### src/rtl/edge_det_pkg.sv
// Shared constants and helpers for edge_event_detector.
// EDGE_DET_SYNC_EN selects the synchronised input path, which changes the prime count.
package edge_det_pkg;

   localparam int SYNC_STAGES = 2;

`ifdef EDGE_DET_SYNC_EN
   // Synchronizer flush zeros must drain before `last` holds a real sample.
   localparam int PRIME_CNT = SYNC_STAGES + 1;
`else
   localparam int PRIME_CNT = 1;
`endif

   // Callers zero-extend their vector to this width; channel counts above it are not supported.
   localparam int POP_MAX_W = 256;

   function automatic logic [31:0] popcount(input logic [POP_MAX_W-1:0] v);
      logic [31:0] n;
      n = '0;
      for (int i = 0; i < POP_MAX_W; i++) begin
         n = n + {31'd0, v[i]};
      end
      return n;
   endfunction

endpackage

### src/rtl/edge_det_sync.sv
// WIDTH-wide N-stage flop synchronizer with asynchronous active-low reset to 0.
// Latency is STAGES cycles; no backpressure.
module edge_det_sync #(
   parameter int WIDTH  = 8,
   parameter int STAGES = 2
) (
   input  logic             i_clk,
   input  logic             i_aresetn,
   input  logic [WIDTH-1:0] i_d,
   output logic [WIDTH-1:0] o_q
);

   logic [STAGES-1:0][WIDTH-1:0] r_stage;

   always_ff @(posedge i_clk or negedge i_aresetn) begin
      if (!i_aresetn) begin
         r_stage <= '0;
      end else begin
         r_stage[0] <= i_d;
         for (int i = 1; i < STAGES; i++) begin
            r_stage[i] <= r_stage[i-1];
         end
      end
   end

   assign o_q = r_stage[STAGES-1];

endmodule

### src/rtl/edge_event_detector.sv
// Per-bit rise/fall edge detector with sticky flags, interrupt and saturating event counter.
// Pulse 1 cycle after sampling (3 with EDGE_DET_SYNC_EN); no backpressure, events never stall.
module edge_event_detector
   import edge_det_pkg::*;
#(
   parameter int WIDTH = 8,
   parameter int CNT_W = 8
) (
   input  logic             clk,
   input  logic             aresetn,
   input  logic [WIDTH-1:0] in,
   input  logic [WIDTH-1:0] rise_en,
   input  logic [WIDTH-1:0] fall_en,
   input  logic [WIDTH-1:0] clr,
   input  logic             cnt_clr,
   output logic [WIDTH-1:0] pulse,
   output logic [WIDTH-1:0] sticky,
   output logic             irq,
   output logic [CNT_W-1:0] count
);

   localparam int SUM_W = CNT_W + $clog2(WIDTH + 1);
   localparam int PC_W  = $clog2(PRIME_CNT + 1);
   localparam logic [SUM_W-1:0] CNT_MAX    = SUM_W'({CNT_W{1'b1}});
   localparam logic [PC_W-1:0]  PRIME_DONE = PC_W'(PRIME_CNT);

   logic [WIDTH-1:0]     w_s;
   logic [WIDTH-1:0]     w_ev;
   logic [WIDTH-1:0]     w_sticky_nxt;
   logic                 w_primed;
   logic [POP_MAX_W-1:0] w_ev_ext;
   logic [SUM_W-1:0]     w_pop;
   logic [SUM_W-1:0]     w_base;
   logic [SUM_W-1:0]     w_sum;

   logic [WIDTH-1:0]     r_last;
   logic [WIDTH-1:0]     r_pulse;
   logic [WIDTH-1:0]     r_sticky;
   logic                 r_irq;
   logic [CNT_W-1:0]     r_count;
   logic [PC_W-1:0]      r_prime_cnt;

`ifdef EDGE_DET_SYNC_EN
   edge_det_sync #(
      .WIDTH  (WIDTH),
      .STAGES (SYNC_STAGES)
   ) u_sync (
      .i_clk     (clk),
      .i_aresetn (aresetn),
      .i_d       (in),
      .o_q       (w_s)
   );
`else
   assign w_s = in;
`endif

   assign w_primed     = (r_prime_cnt == PRIME_DONE);
   assign w_ev         = w_primed ? ((w_s & ~r_last & rise_en) | (~w_s & r_last & fall_en)) : '0;
   assign w_sticky_nxt = w_ev | (r_sticky & ~clr);

   // Sum is wide enough for a full popcount on top of a saturated count.
   assign w_ev_ext = POP_MAX_W'(w_ev);
   assign w_pop    = SUM_W'(popcount(w_ev_ext));
   assign w_base   = cnt_clr ? '0 : SUM_W'(r_count);
   assign w_sum    = w_base + w_pop;

   always_ff @(posedge clk or negedge aresetn) begin
      if (!aresetn) begin
         r_last      <= '0;
         r_pulse     <= '0;
         r_sticky    <= '0;
         r_irq       <= 1'b0;
         r_count     <= '0;
         r_prime_cnt <= '0;
      end else begin
         r_last   <= w_s;
         r_pulse  <= w_ev;
         r_sticky <= w_sticky_nxt;
         r_irq    <= |w_sticky_nxt;
         r_count  <= (w_sum > CNT_MAX) ? CNT_W'(CNT_MAX) : CNT_W'(w_sum);
         if (!w_primed) begin
            r_prime_cnt <= r_prime_cnt + PC_W'(1);
         end
      end
   end

   assign pulse  = r_pulse;
   assign sticky = r_sticky;
   assign irq    = r_irq;
   assign count  = r_count;

endmodule

### config.mk
export PLATFORM = asap7
export DESIGN_NAME = edge_event_detector
export DESIGN_NICKNAME = d
export VERILOG_FILES = /design/src/rtl/edge_det_pkg.sv /design/src/rtl/edge_det_sync.sv /design/src/rtl/edge_event_detector.sv
export SDC_FILE = /design/constraint.sdc
export NUM_CORES = 1
export LEC_CHECK = 0
export BUFFER_PORTS_ARGS = -buffer_cell BUFx2_ASAP7_75t_R
export CORE_MARGIN = 2
export CORE_UTILIZATION = 48
export CORNER = BC
export CTS_CLUSTER_SIZE = 30
export DETAILED_ROUTE_END_ITERATION = 10
export PLACE_DENSITY = 0.78
export SYNTH_ARGS = -nofsm -noshare
export SYNTH_HDL_FRONTEND = slang
export SYNTH_HIERARCHICAL = 1
export SYNTH_MINIMUM_KEEP_SIZE = 0
export SYNTH_SLANG_ARGS = --single-unit
### constraint.sdc
# times in ps, capacitances in fF
create_clock -name clk -period 420 [get_ports clk]
set_input_delay 21 -clock clk [delete_from_list [all_inputs] [get_ports clk]]
set_output_delay 21 -clock clk [all_outputs]
set_load 1 [all_outputs]
Word-level counts from Yosys, hierarchy flattened:

Cells that the tools add are included.

* add/subtract/negate cells: 9
* multipliers: 0
* divide/modulo/power cells: 0
* $lt $le $gt $ge: 1
* equality and inequality tests: 0
* shift-type cells: 0
* mux-type cells: 4
* bitwise operators: 10
* reductions and logical operators: 1

Operator list (count)
* 8-bit bitwise AND: 5
* 8-bit two-way mux: 3
* 8-bit inverter: 3
* 8-bit bitwise OR: 2
* 8-bit by 8-bit adder with 9-bit output: 1
* 9-bit by 8-bit > comparator with 1-bit output, second input constant: 1
* 7-bit by 1-bit adder with 8-bit output: 1
* 8-bit OR reduction: 1
* 6-bit by 1-bit adder with 7-bit output: 1
* 5-bit by 1-bit adder with 6-bit output: 1
* 4-bit by 1-bit adder with 5-bit output: 1
* 3-bit by 1-bit adder with 4-bit output: 1
* 2-bit by 1-bit adder with 3-bit output: 1
* 1-bit by 1-bit adder with 2-bit output: 1
* 1-bit adder, second input constant: 1
* 1-bit two-way mux: 1

* register bits: 34
* bits in latches: 0
* bits in writable memories: 0
* memory bits (read-only): 0
* input port bits: 35
* output and inout bits: 25
* logic and storage cells: 31
* memories kept: 0

Depth between registers and ports, before layout:

Gate-level depths: netlist (run 1).

* depth in word-level cells: 15
* mapped depth: 14
* mapped depth without buffers: 14

Worst setup path before layout (run 1):

Ideal clock, no wire load.

* path kind: flip-flop to flip-flop
* start: reg r_last[0]
* end: reg r_count[6] (netlist: count[6])
* library setup time: 14.6 ps
* data arrival time: 402.5 ps
* required time: 405.4 ps
* setup slack: 2.9 ps
* stages on the path, launching flop included: 14
* period minus slack after synthesis: 417.1 ps
* cells stage by stage: DFFASRHQNx1 AND3x1 AO21x1 AND2x2 FAx1 FAx1 FAx1 INVx1 FAx1 FAx1 OA21x2 AO32x1 AO32x1 OA21x2

* cells in the longest elaborated chain, start to end: 15
* elaborated cells between the ends (all ways): 17

RTL lines
* start: declaration: RTL line edge_event_detector.sv:36 `logic [WIDTH-1:0] r_last;`
* start signal: assignment: RTL line edge_event_detector.sv:76 `r_last <= w_s;`
* 8-bit inverter: RTL line edge_event_detector.sv:58 `assign w_ev = w_primed ? ((w_s & ~r_last & rise_en) | (~w_s & r_last & fall_en)) : '0;`
* 8-bit bitwise AND (2 in a row): RTL line edge_event_detector.sv:58
* 8-bit bitwise OR (*): RTL line edge_event_detector.sv:58
* 8-bit two-way mux (*): RTL line edge_event_detector.sv:58
* via w_ev[0]: RTL line edge_event_detector.sv:28 `logic [WIDTH-1:0] w_ev;`
* 1-bit by 1-bit adder with 2-bit output (*): RTL line edge_det_pkg.sv:21 `n = n + {31'd0, v[i]};`
* 2-bit by 1-bit adder with 3-bit output (*): RTL line edge_det_pkg.sv:21
* 3-bit by 1-bit adder with 4-bit output (*): RTL line edge_det_pkg.sv:21
* 4-bit by 1-bit adder with 5-bit output (*): RTL line edge_det_pkg.sv:21
* 5-bit by 1-bit adder with 6-bit output (*): RTL line edge_det_pkg.sv:21
* 6-bit by 1-bit adder with 7-bit output (*): RTL line edge_det_pkg.sv:21
* 7-bit by 1-bit adder with 8-bit output (*): RTL line edge_det_pkg.sv:21
* 8-bit by 8-bit adder with 9-bit output (*): RTL line edge_event_detector.sv:65 `assign w_sum = w_base + w_pop;`
* 9-bit by 8-bit > comparator with 1-bit output: RTL line edge_event_detector.sv:80 `r_count <= (w_sum > CNT_MAX) ? CNT_W'(CNT_MAX) : CNT_W'(w_sum);`
* 8-bit two-way mux (*): RTL line edge_event_detector.sv:80
* end signal: assignment: RTL line edge_event_detector.sv:80
* end: declaration: RTL line edge_event_detector.sv:40 `logic [CNT_W-1:0] r_count;`

Mark *: on every way through the listed nets, which the timed path passes. The rest lies on a longest branch.

Worst setup path after layout (run 1):

* start: reg r_last[0]
* end: reg r_count[3] (netlist: count[3])

Same word-level chain as after synthesis.

==> impl_metrics.json, run 1 <==
{
  "rows": 27,
  "finalInstanceArea_sq_um": 37.31,
  "ant_nets": 0,
  "clk_path_buf_depth": 2,
  "critPathMaxFanout": 4,
  "period_needed_ps": 423.0,
  "fin_crit_sh_pct": 100.7,
  "mostFrequentLayoutCells": "90 x BUFx2, 40 x INVx1, 35 x TIEHIx1",
  "maxCapViolations": 0,
  "setup_viol": 2,
  "clk_pin_slew_ps": 23,
  "critical_path.slowest_cell": "FAx1",
  "clk_latency_ps": 38,
  "remaining_drc_errors": 0,
  "grt_pass1_wl_um": 988,
  "ys_warn_count": 32,
  "synthDistinctLibCells": 35,
  "drt_iter0_markers": 44,
  "wl_m3_um": 283,
  "wl_m2_um": 209,
  "avgSynthCellArea_sq_um": 0.1423,
  "grt_util_m4_pct": 3.176,
  "synthCells": 191,
  "p_seq_share_pct": 38.8,
  "final_common_cell": "BUFx2",
  "place_area_sq_um": 34.70,
  "fin_skew_ps": 3.245,
  "p_per_area_nw_per_um2": 7975,
  "dp_cells": 341,
  "worstSetupEndpointType": "flip-flop",
  "slew_violations": 0,
  "top_usage_layer": "M2",
  "crit_path_start_kind": "flip-flop",
  "via_per_inst": 5.675,
  "synth.ff_latch_count": 34,
  "swShare_pct": 37.43,
  "hold_class": "in -> reg",
  "clock-root-buffer": "BUFx2",
  "htree_num_levels": 2,
  "path_buf_inv": 2,
  "cp.arrival_ps": 447,
  "m4_wirelength_um": 74,
  "rsz0062_at_grt": "yes",
  "wl_per_cell_um": 1.635,
  "core_area_sq_um": 54.33,
  "die_y_um": 11.52,
  "clock-sinks": 34,
  "grt_use_total_pct": 5.681,
  "combPwrFrac_pct": 38.2,
  "drt_pass1_iterations": 2,
  "outcome": "finished with violations",
  "max_stage_delay_ps": 55,
  "power_switching_mw": 0.1114,
  "p_int_mw": 0.1862,
  "grt_pass1_vias": 2034,
  "grt_max_degree": 35,
  "ios": 60,
  "whs_ps": 3.656,
  "clkPwrFrac_pct": 23.0,
  "violations": "setup timing",
  "cp.required_ps": 444,
  "num_antenna_cells": 0,
  "grt_use_m3_pct": 10.93,
  "worst_slew_pin_slew_ps": 107.2,
  "grt_overflow": 0,
  "area_delta_synth_final_pct": 37.29,
  "cts_tree": "built",
  "drt-total-wl_um": 613,
  "worstSetupPathType": "reg -> reg",
  "final_nets": 361,
  "postLayoutSetupSlackWorst_ps": -2.985,
  "n_fill_cell": 292,
  "fin_cells": 375,
  "gp_congestion": 0.5582,
  "setup_tns_ps": -3.624,
  "die_w_um": 11.52,
  "timing.slew.headroom_pct": 66.50,
  "start_util_pct": 50.03,
  "syn-cell-area_sq_um": 27.18,
  "path_delay_family": "adder cells",
  "drive_gt1_share_pct": 41.43,
  "final_hold_viol_count": 0,
  "vias": 2128,
  "fmax_mhz": 2364,
  "ir_worst_vdd_mv": 1.907,
  "p_leak_nw": 18.61,
  "dieArea_sq_um": 132.8,
  "ys_seq_area_share_pct": 47.42,
  "io_buffers": 59,
  "cp_cell_sequence": "AND3x1 -> AO21x1 -> AND2x2 -> FAx1 -> FAx1 -> FAx1 -> INVx1 -> FAx1 -> INVx1 -> OA211x2 -> AOI221x1 -> AO22x1 -> OA211x2 -> OAI21x1",
  "cts_buffers": 5,
  "hpwlAfterDp_um": 486.8,
  "grt.m2_usage_pct": 11.18,
  "crit_path_frequent_cell": "FAx1"
}
-- per-stage QoR --
step / utilization, % / setup WS, ps / power, mW
5_1_grt: 68.68 / -17.41 / 0.3087
3_3_place_gp: 63.88 / -31.36 / 0.2258
3_5_place_dp: 63.88 / -38.53 / 0.2265
4_1_cts: 68.55 / -2.489 / 0.2980
6_report: 68.68 / -2.985 / 0.2975
2_1_floorplan: - / 2.860 / 0.1988
-- per-layer routing --
metal	share of wire [%]	vias to the layer above
M7	0	-
M4	12	36
M5	7.3	0
M2	34	1110
M1	-	824
M3	46	158
M6	0	0
-- worst paths after layout --
path | startpoint | end | slack, ps | cells past startpoint
setup / recovery | r_last[0] | count[3] | -3 | 14
hold / removal | cnt_clr | count[7] | 4 | 2
setup reg to reg | r_last[0] | count[3] | -3 | 14
hold reg to reg | sticky[5] | sticky[5] | 42 | 1
max in group asynchronous | aresetn | pulse[4] | 387 | 2
min in group asynchronous | aresetn | pulse[1] | 10 | 2
-- worst register-to-register path, stage by stage (launching register included) --
cell and delay, ps:
DFFASRHQNx1 47, AND3x1 17, AO21x1 15, AND2x2 17
FAx1 46, FAx1 56, FAx1 53, INVx1 14
FAx1 27, INVx1 19, OA211x2 24, AOI221x1 15
AO22x1 25, OA211x2 27, OAI21x1 9
-- power groups by stage --
stage | Clock [mW] | Sequential [mW] | Combinational (mW)
final | 0.0683 | 0.115 | 0.114
after detailed placement | 0 | 0.118 | 0.108
after floorplan | 0 | 0.112 | 0.0869
after global placement | 0 | 0.118 | 0.108
after global routing | 0.0728 | 0.116 | 0.120
after CTS | 0.0687 | 0.115 | 0.114
-- area by class of cell --
class	count	area, sq um	area share [%]
Sequential cell	34	12.89	34.54
Multi-Input combinational cell	110	11.91	31.93
Timing Repair Buffer	93	6.896	18.48
Inverter	42	1.895	5.080
Tap cell	54	1.575	4.220
Tie cell	35	1.531	4.103
Clock buffer	6	0.5395	1.446
Clock inverter	1	0.07290	0.1954
-- state kept, by name, summed over array words and instances (netlist names) --
register     flops
count            8
sticky           8
r_last           8
r_prime_cnt      1
irq              1
pulse            8
-- cell families after synthesis --
family | count (synthesis) | synth area share, %
AO/OA/AOI/OAI | 42 | 17.49
XOR/XNOR | 4 | 2.575
adder cells (fa/ha/maj) | 7 | 4.721
buffers and inverters | 46 | 8.637
flip-flops | 34 | 47.42
other | 1 | 0.1609
AND/OR/NAND/NOR | 57 | 18.99
-- cell usage after synthesis --
cell | count | area share, %
AND3x1 | 12 | 3.9
TIEHIx1 | 1 | 0.16
AND2x2 | 10 | 3.2
OA21x2 | 4 | 1.5
INVx2 | 1 | 0.21
AO221x1 | 1 | 0.54
INVx1 | 40 | 6.4
OR2x2 | 7 | 2.3
AO31x2 | 1 | 0.86
AOI221x1 | 1 | 0.75
MAJx2 | 2 | 0.97
AO21x1 | 20 | 6.4
BUFx2 | 1 | 0.27
OA211x2 | 4 | 1.7
AOI211x1 | 1 | 0.64
FAx1 | 5 | 3.8
NOR2x1 | 12 | 3.9
OAI21x1 | 2 | 0.86
OR5x1 | 1 | 0.43
AOI22x1 | 1 | 0.54
AO211x2 | 1 | 0.86
BUFx6f | 2 | 1.1
OR3x1 | 3 | 0.97
AOI21x1 | 1 | 0.43
INVx4 | 1 | 0.32
NAND3x1 | 1 | 0.59
DFFASRHQNx1 | 34 | 47
OR4x1 | 4 | 1.5
OR3x2 | 1 | 0.38
XNOR2x1 | 4 | 2.6
AO22x1 | 2 | 0.97
OAI22x1 | 1 | 0.54
BUFx3 | 1 | 0.32
NAND2x1 | 6 | 1.9
AO32x1 | 2 | 0.86
-- what timing repair did --
item	CTS	global route
pin swaps	4	1
hold buffers	25	1
cloned	0	0
resized for setup	1	0
endpoints found under the setup margin	8	5
setup buffers	1	0
endpoints found under the hold margin	16	4
(Power assumes the default switching activity.)
==> run 2: changes to the inputs <==
==> constraint.sdc (replaced) <==
# times in ps, capacitances in fF
create_clock -name clk -period 380 [get_ports clk]
set_input_delay 19 -clock clk [delete_from_list [all_inputs] [get_ports clk]]
set_output_delay 19 -clock clk [all_outputs]
set_load 1 [all_outputs]
==> impl_metrics.json, run 2 (synthesized netlist as in run 1, its figures left out) <==
{
  "top_usage_layer": "M3",
  "postLayoutSetupSlackWorst_ps": -38.56,
  "grt_pass1_vias": 2111,
  "clock-sinks": 34,
  "io_buffers": 59,
  "fin_skew_ps": 3.235,
  "cts_tree": "built",
  "drt_iter0_markers": 43,
  "core_area_sq_um": 54.33,
  "start_util_pct": 50.03,
  "cts_buffers": 5,
  "remaining_drc_errors": 0,
  "final_nets": 365,
  "slew_violations": 0,
  "worstSetupEndpointType": "flip-flop",
  "grt_pass1_wl_um": 972,
  "grt_util_m4_pct": 3.265,
  "worst_slew_pin_slew_ps": 112.5,
  "rows": 27,
  "final_common_cell": "BUFx2",
  "grt_overflow": 0,
  "worstSetupPathType": "reg -> reg",
  "hpwlAfterDp_um": 484.6,
  "clk_latency_ps": 39,
  "grt_use_m3_pct": 10.86,
  "n_fill_cell": 295,
  "drt-total-wl_um": 596,
  "place_area_sq_um": 34.96,
  "mostFrequentLayoutCells": "90 x BUFx2, 40 x INVx1, 35 x TIEHIx1",
  "grt_use_total_pct": 5.522,
  "cp.arrival_ps": 445,
  "setup_viol": 8,
  "ios": 60,
  "drt_pass1_iterations": 3,
  "rsz0062_at_grt": "yes",
  "htree_num_levels": 2,
  "area_delta_synth_final_pct": 39.49,
  "gp_congestion": 0.5668,
  "grt.m2_usage_pct": 10.42,
  "timing.slew.headroom_pct": 64.86,
  "wl_per_cell_um": 1.568,
  "critPathMaxFanout": 4,
  "grt_max_degree": 35,
  "hold_class": "in -> reg",
  "die_y_um": 11.52,
  "via_per_inst": 5.629,
  "ant_nets": 0,
  "fmax_mhz": 2389,
  "clk_path_buf_depth": 2,
  "final_hold_viol_count": 0,
  "crit_path_start_kind": "flip-flop",
  "p_per_area_nw_per_um2": 9310,
  "dieArea_sq_um": 132.8,
  "clk_pin_slew_ps": 24,
  "ir_worst_vdd_mv": 2.666,
  "fin_crit_sh_pct": 110.1,
  "period_needed_ps": 418.6,
  "violations": "setup timing",
  "drive_gt1_share_pct": 42.33,
  "vias": 2139,
  "num_antenna_cells": 0,
  "p_leak_nw": 19.30,
  "maxCapViolations": 0,
  "die_w_um": 11.52,
  "outcome": "finished with violations",
  "finalInstanceArea_sq_um": 37.91,
  "clock-root-buffer": "BUFx2",
  "cp.required_ps": 407,
  "place_ws_ps": -35.86
}
## run 2: cell types whose count changed in the layout (fill, tap and decap cells not counted), sizes merged
cell  before  now
BUF       99  104
## run 2: routing by layer
| layer | part of all wire (%) | vias to the layer above | wire length [um] |
|---|---|---|---|
| M3 | 48 | 138 | 284 |
| M5 | 6.9 | 0 | 41 |
| M2 | 33 | 1136 | 195 |
| M6 | 0 | 0 | 0 |
| M4 | 13 | 34 | 75 |
| M1 | - | 831 | - |
| M7 | 0 | - | 0 |
## run 2: critical path, stage by stage, from the launching register on
cell and delay (ps):
DFFASRHQNx1 47, AND3x1 19, AO21x1 11, AND2x2 18
FAx1 40, FAx1 52, FAx1 49, INVx1 13
FAx1 33, INVx1 18, OA211x2 27, AOI221x1 14
AO221x1 30, AND2x2 18, OA21x2 16
## run 2: final timing paths
check                          start        end  slack (ps)  depth (start not counted)
setup / recovery           r_last[0]   count[5]         -39                         14
hold / removal                 in[5]  r_last[5]           3                          3
setup reg to reg           r_last[0]   count[5]         -39                         14
hold reg to reg            sticky[5]  sticky[5]          42                          1
max in group asynchronous    aresetn   count[1]         348                          2
min in group asynchronous    aresetn   pulse[1]           3                          2
## run 2: timing repair
| item | 4_1_cts | 5_1_grt |
|---|---|---|
| pin swaps | 3 | 4 |
| gates resized for setup | 1 | 0 |
| setup buffers | 1 | 1 |
| hold buffers | 26 | 0 |
| endpoints found under the setup margin | 8 | 8 |
| endpoints found under the hold margin | 38 | 0 |
## run 2: metrics by stage
| step | hold slack, ps | power, mW | cells | util [%] | TNS (ps) |
|---|---|---|---|---|---|
| floorplan | 2.097 | 0.2197 | 225 | - | -225.0 |
| detailed placement | 21.87 | 0.2513 | 344 | 64.36 | -246.3 |
| CTS | 1.857 | 0.3534 | 379 | 69.62 | -262.4 |
| global placement | 21.78 | 0.2502 | 344 | 64.36 | -215.6 |
| global route | 0.9774 | 0.3646 | 380 | 69.78 | -398.2 |
| finish | 2.924 | 0.3529 | 380 | 69.78 | -251.9 |
## run 2: report_power, final
part | switching, mW | leakage, nW | total [mW] | internal, mW
logic | 0.0636 | 14.9 | 0.128 | 0.0647
registers | 0.0152 | 3.74 | 0.128 | 0.112
clock network | 0.0481 | 0.663 | 0.0970 | 0.0489
## run 2: final cells by class
type	count	area (sq um)	area share, %
flip-flops and latches	34	12.89	34.00
multi-input cells	110	11.91	31.42
repair buffers	97	7.246	19.12
inverters	42	1.895	5.000
well taps	54	1.575	4.154
tie cells	35	1.531	4.038
clock buffers	7	0.7727	2.038
clock inverters	1	0.08748	0.2308
==> run 3: changes to the inputs <==
--- a/config.mk
+++ b/config.mk
@@ -7,13 +7,12 @@
 export LEC_CHECK = 0
 export BUFFER_PORTS_ARGS = -buffer_cell BUFx2_ASAP7_75t_R
 export CORE_MARGIN = 2
-export CORE_UTILIZATION = 48
+export CORE_UTILIZATION = 53
 export CORNER = BC
 export CTS_CLUSTER_SIZE = 30
 export DETAILED_ROUTE_END_ITERATION = 10
-export PLACE_DENSITY = 0.78
+export GPL_TIMING_DRIVEN = 0
+export PLACE_DENSITY = 0.81
 export SYNTH_ARGS = -nofsm -noshare
 export SYNTH_HDL_FRONTEND = slang
-export SYNTH_HIERARCHICAL = 1
-export SYNTH_MINIMUM_KEEP_SIZE = 0
 export SYNTH_SLANG_ARGS = --single-unit
==> constraint.sdc (replaced) <==
# times in ps, capacitances in fF
create_clock -name clk -period 420 [get_ports clk]
set_input_delay 21 -clock clk [delete_from_list [all_inputs] [get_ports clk]]
set_output_delay 21 -clock clk [all_outputs]
set_load 1 [all_outputs]
==> impl_metrics.json, run 3 <==
{
  "place_ws_ps": -28.96,
  "synth_comb_area_leader": "simple AND/OR/NAND/NOR gates",
  "critPathMaxFanout": 4,
  "worstHoldStart": "in[5]",
  "clk_path_buf_depth": 2,
  "rr_worst_depth": 14,
  "rrSetupSlack_ps": -18,
  "dp_cells": 334,
  "timing.rr.start": "r_last[3]",
  "synth_compound_area_share_pct": 17.49,
  "grt_pass1_wl_um": 1032,
  "synth-simple-area-share_pct": 18.99,
  "synthXorXnorAreaFrac_pct": 2.575,
  "p_leak_nw": 19.40,
  "clock-root-buffer": "BUFx2",
  "grt_use_total_pct": 6.492,
  "cts_tree": "built",
  "wl_m3_um": 329,
  "path_delay_family": "adder cells",
  "cts_buffers": 5,
  "clk_pin_slew_ps": 24,
  "drt_iter0_markers": 20,
  "ys_warn_count": 1,
  "hold_end": "r_last[5]",
  "drive_gt1_share_pct": 42.59,
  "outcome": "finished with violations",
  "synth.ff_latch_count": 34,
  "fin_cells": 374,
  "ant_nets": 0,
  "worstSetupPathType": "reg -> reg",
  "cp_cell_sequence": "AND3x1 -> AO21x1 -> AND2x4 -> FAx1 -> FAx1 -> FAx1 -> INVx1 -> FAx1 -> INVx1 -> OA211x2 -> AOI221x1 -> AO22x2 -> OA211x2 -> OAI21x1",
  "synth-main-ff-cell": "DFFASRHQNx1",
  "synth_area_leaders": "DFFASRHQNx1 47%, AO21x1 6.4%, INVx1 6.4%",
  "ir_worst_vdd_mv": 1.769,
  "yosysTopAreaCellShare_pct": 47.42,
  "num_antenna_cells": 0,
  "via_per_inst": 5.834,
  "final_hold_viol_count": 0,
  "setup_viol": 6,
  "hold_class": "in -> reg",
  "grt_pass1_vias": 2136,
  "ys_seq_area_share_pct": 47.42,
  "io_buffers": 59,
  "fmax_mhz": 2281,
  "dieArea_sq_um": 124.5,
  "period_needed_ps": 438.4,
  "r2r-end": "count[3]",
  "timing.slew.headroom_pct": 65.10,
  "core_area_sq_um": 47.75,
  "power.total_mw": 0.3068,
  "mostFrequentLayoutCells": "91 x BUFx2, 40 x INVx1, 35 x TIEHIx1",
  "async_flop_share_pct": 100.0,
  "grt_overflow": 0,
  "highest_layer": "M5",
  "synthDistinctLibCells": 35,
  "synth.most_common_cell": "INVx1",
  "critical_path.slowest_cell": "FAx1",
  "die_y_um": 11.16,
  "p_per_area_nw_per_um2": 8115,
  "crit_path_frequent_cell": "FAx1",
  "final_common_cell": "BUFx2",
  "htree_num_levels": 2,
  "multiInputGateArea_sq_um": 12.16,
  "grt_max_degree": 35,
  "slew_violations": 0,
  "path_buf_inv": 2,
  "wl_m2_um": 203,
  "n_fill_cell": 230,
  "hpwlAfterDp_um": 477.5,
  "synth_largest_area_cell": "DFFASRHQNx1",
  "fin_skew_ps": 3.594,
  "hold_depth": 3,
  "m4_wirelength_um": 79,
  "violations": "setup timing",
  "die_w_um": 11.16,
  "worst_slew_pin_slew_ps": 111.7,
  "synthCells": 191,
  "cp.arrival_ps": 463,
  "fin_crit_sh_pct": 104.4,
  "syn-cell-area_sq_um": 27.18,
  "worstSetupEndpointType": "flip-flop",
  "drt-total-wl_um": 646,
  "vias": 2182,
  "drt_pass1_iterations": 2,
  "maxCapViolations": 0,
  "final_nets": 364,
  "rsz0062_at_grt": "yes",
  "yosys-top-cells-count": "40 x INVx1, 34 x DFFASRHQNx1, 20 x AO21x1, 12 x AND3x1, 12 x NOR2x1",
  "gp_congestion": 0.5466,
  "fin_util_pct": 79.18,
  "synthAdderAreaFrac_pct": 4.721,
  "clk_latency_ps": 39,
  "avgSynthCellArea_sq_um": 0.1423,
  "clock-sinks": 34,
  "ios": 60,
  "cp.required_ps": 445,
  "postLayoutSetupSlackWorst_ps": -18.35,
  "max_stage_delay_ps": 58,
  "crit_path_start_kind": "flip-flop",
  "remaining_drc_errors": 0,
  "area_delta_synth_final_pct": 39.11,
  "start_util_pct": 56.92,
  "seq_area_sq_um": 12.89,
  "wl_per_cell_um": 1.727,
  "rows": 25
}
[run 3: cell counts after synthesis]
Identical to the previous run, type by type.
[run 3: layout make-up]
cell class	count	share of cell area, %
Sequential cell	34	34.09
Multi-Input combinational cell	110	32.16
Timing Repair Buffer	92	18.01
Inverter	42	5.014
Tie cell	35	4.049
Tap cell	50	3.857
Clock buffer	6	1.427
Buffer	4	1.196
Clock inverter	1	0.1928
[run 3: worst register-to-register path: cells and delay by family, from the launching register on]
kind                       cells  stage delay [ps]
buffers and inverters          2               35
AOI/OAI and AO/OA              6              114
adders and majority gates      4              189
DFF                            1               49
and+or+nand+nor                2               38
[run 3: how the worst max path moves through the flow]
stage                         start  cells after the start       end  slack, ps
after CTS                 r_last[3]                     14  count[3]        -16
after floorplan           r_last[0]                     13  count[6]          3
final                     r_last[3]                     14  count[3]        -18
after global routing      r_last[3]                     14  count[7]        -32
after global placement    r_last[0]                     13  count[6]        -28
after detailed placement  r_last[3]                     13  count[6]        -29
[run 3: logic make-up (layout without fill, tap and decap cells)]
family	Yosys count	after routing
buffers and inverters	46	145
DFF	34	34
AOI/OAI and AO/OA	42	42
xor gates and xnor gates	4	4
and+or+nand+nor	57	57
adders and majority gates	7	7
other	1	35
[run 3: per-stage QoR]
stage | setup TNS [ps] | instance area (sq um) | hold WS, ps
after global placement | -142.1 | 34.42 | 23.95
after floorplan | 0 | 28.66 | 4.097
after detailed placement | -154.6 | 34.42 | 24.43
after CTS | -68.17 | 37.59 | 0.06112
final | -80.47 | 37.81 | 4.762
after global routing | -193.1 | 37.81 | 2.639
[run 3: layer usage]
layer | vias to the layer above | track usage, %
M7 | - | 0
M4 | 35 | 3.546
M1 | 830 | -
M5 | 0 | 2.252
M2 | 1178 | 11.71
M6 | 0 | 0
M3 | 139 | 14.02
[run 3: timing repair]
item,in CTS,in global routing
setup buffers,6,1
hold buffers,25,1
resized for setup,5,1
setup endpoints to repair,8,8
pin swaps,16,4
hold endpoints to repair,16,6
[run 3: report_power, final]
part / leakage (nW) / total (mW) / internal [mW] / switching [mW]
Sequential: 3.74 / 0.111 / 0.102 / 0.00891
Clock: 0.419 / 0.0694 / 0.0280 / 0.0414
Combinational: 15.2 / 0.127 / 0.0615 / 0.0654
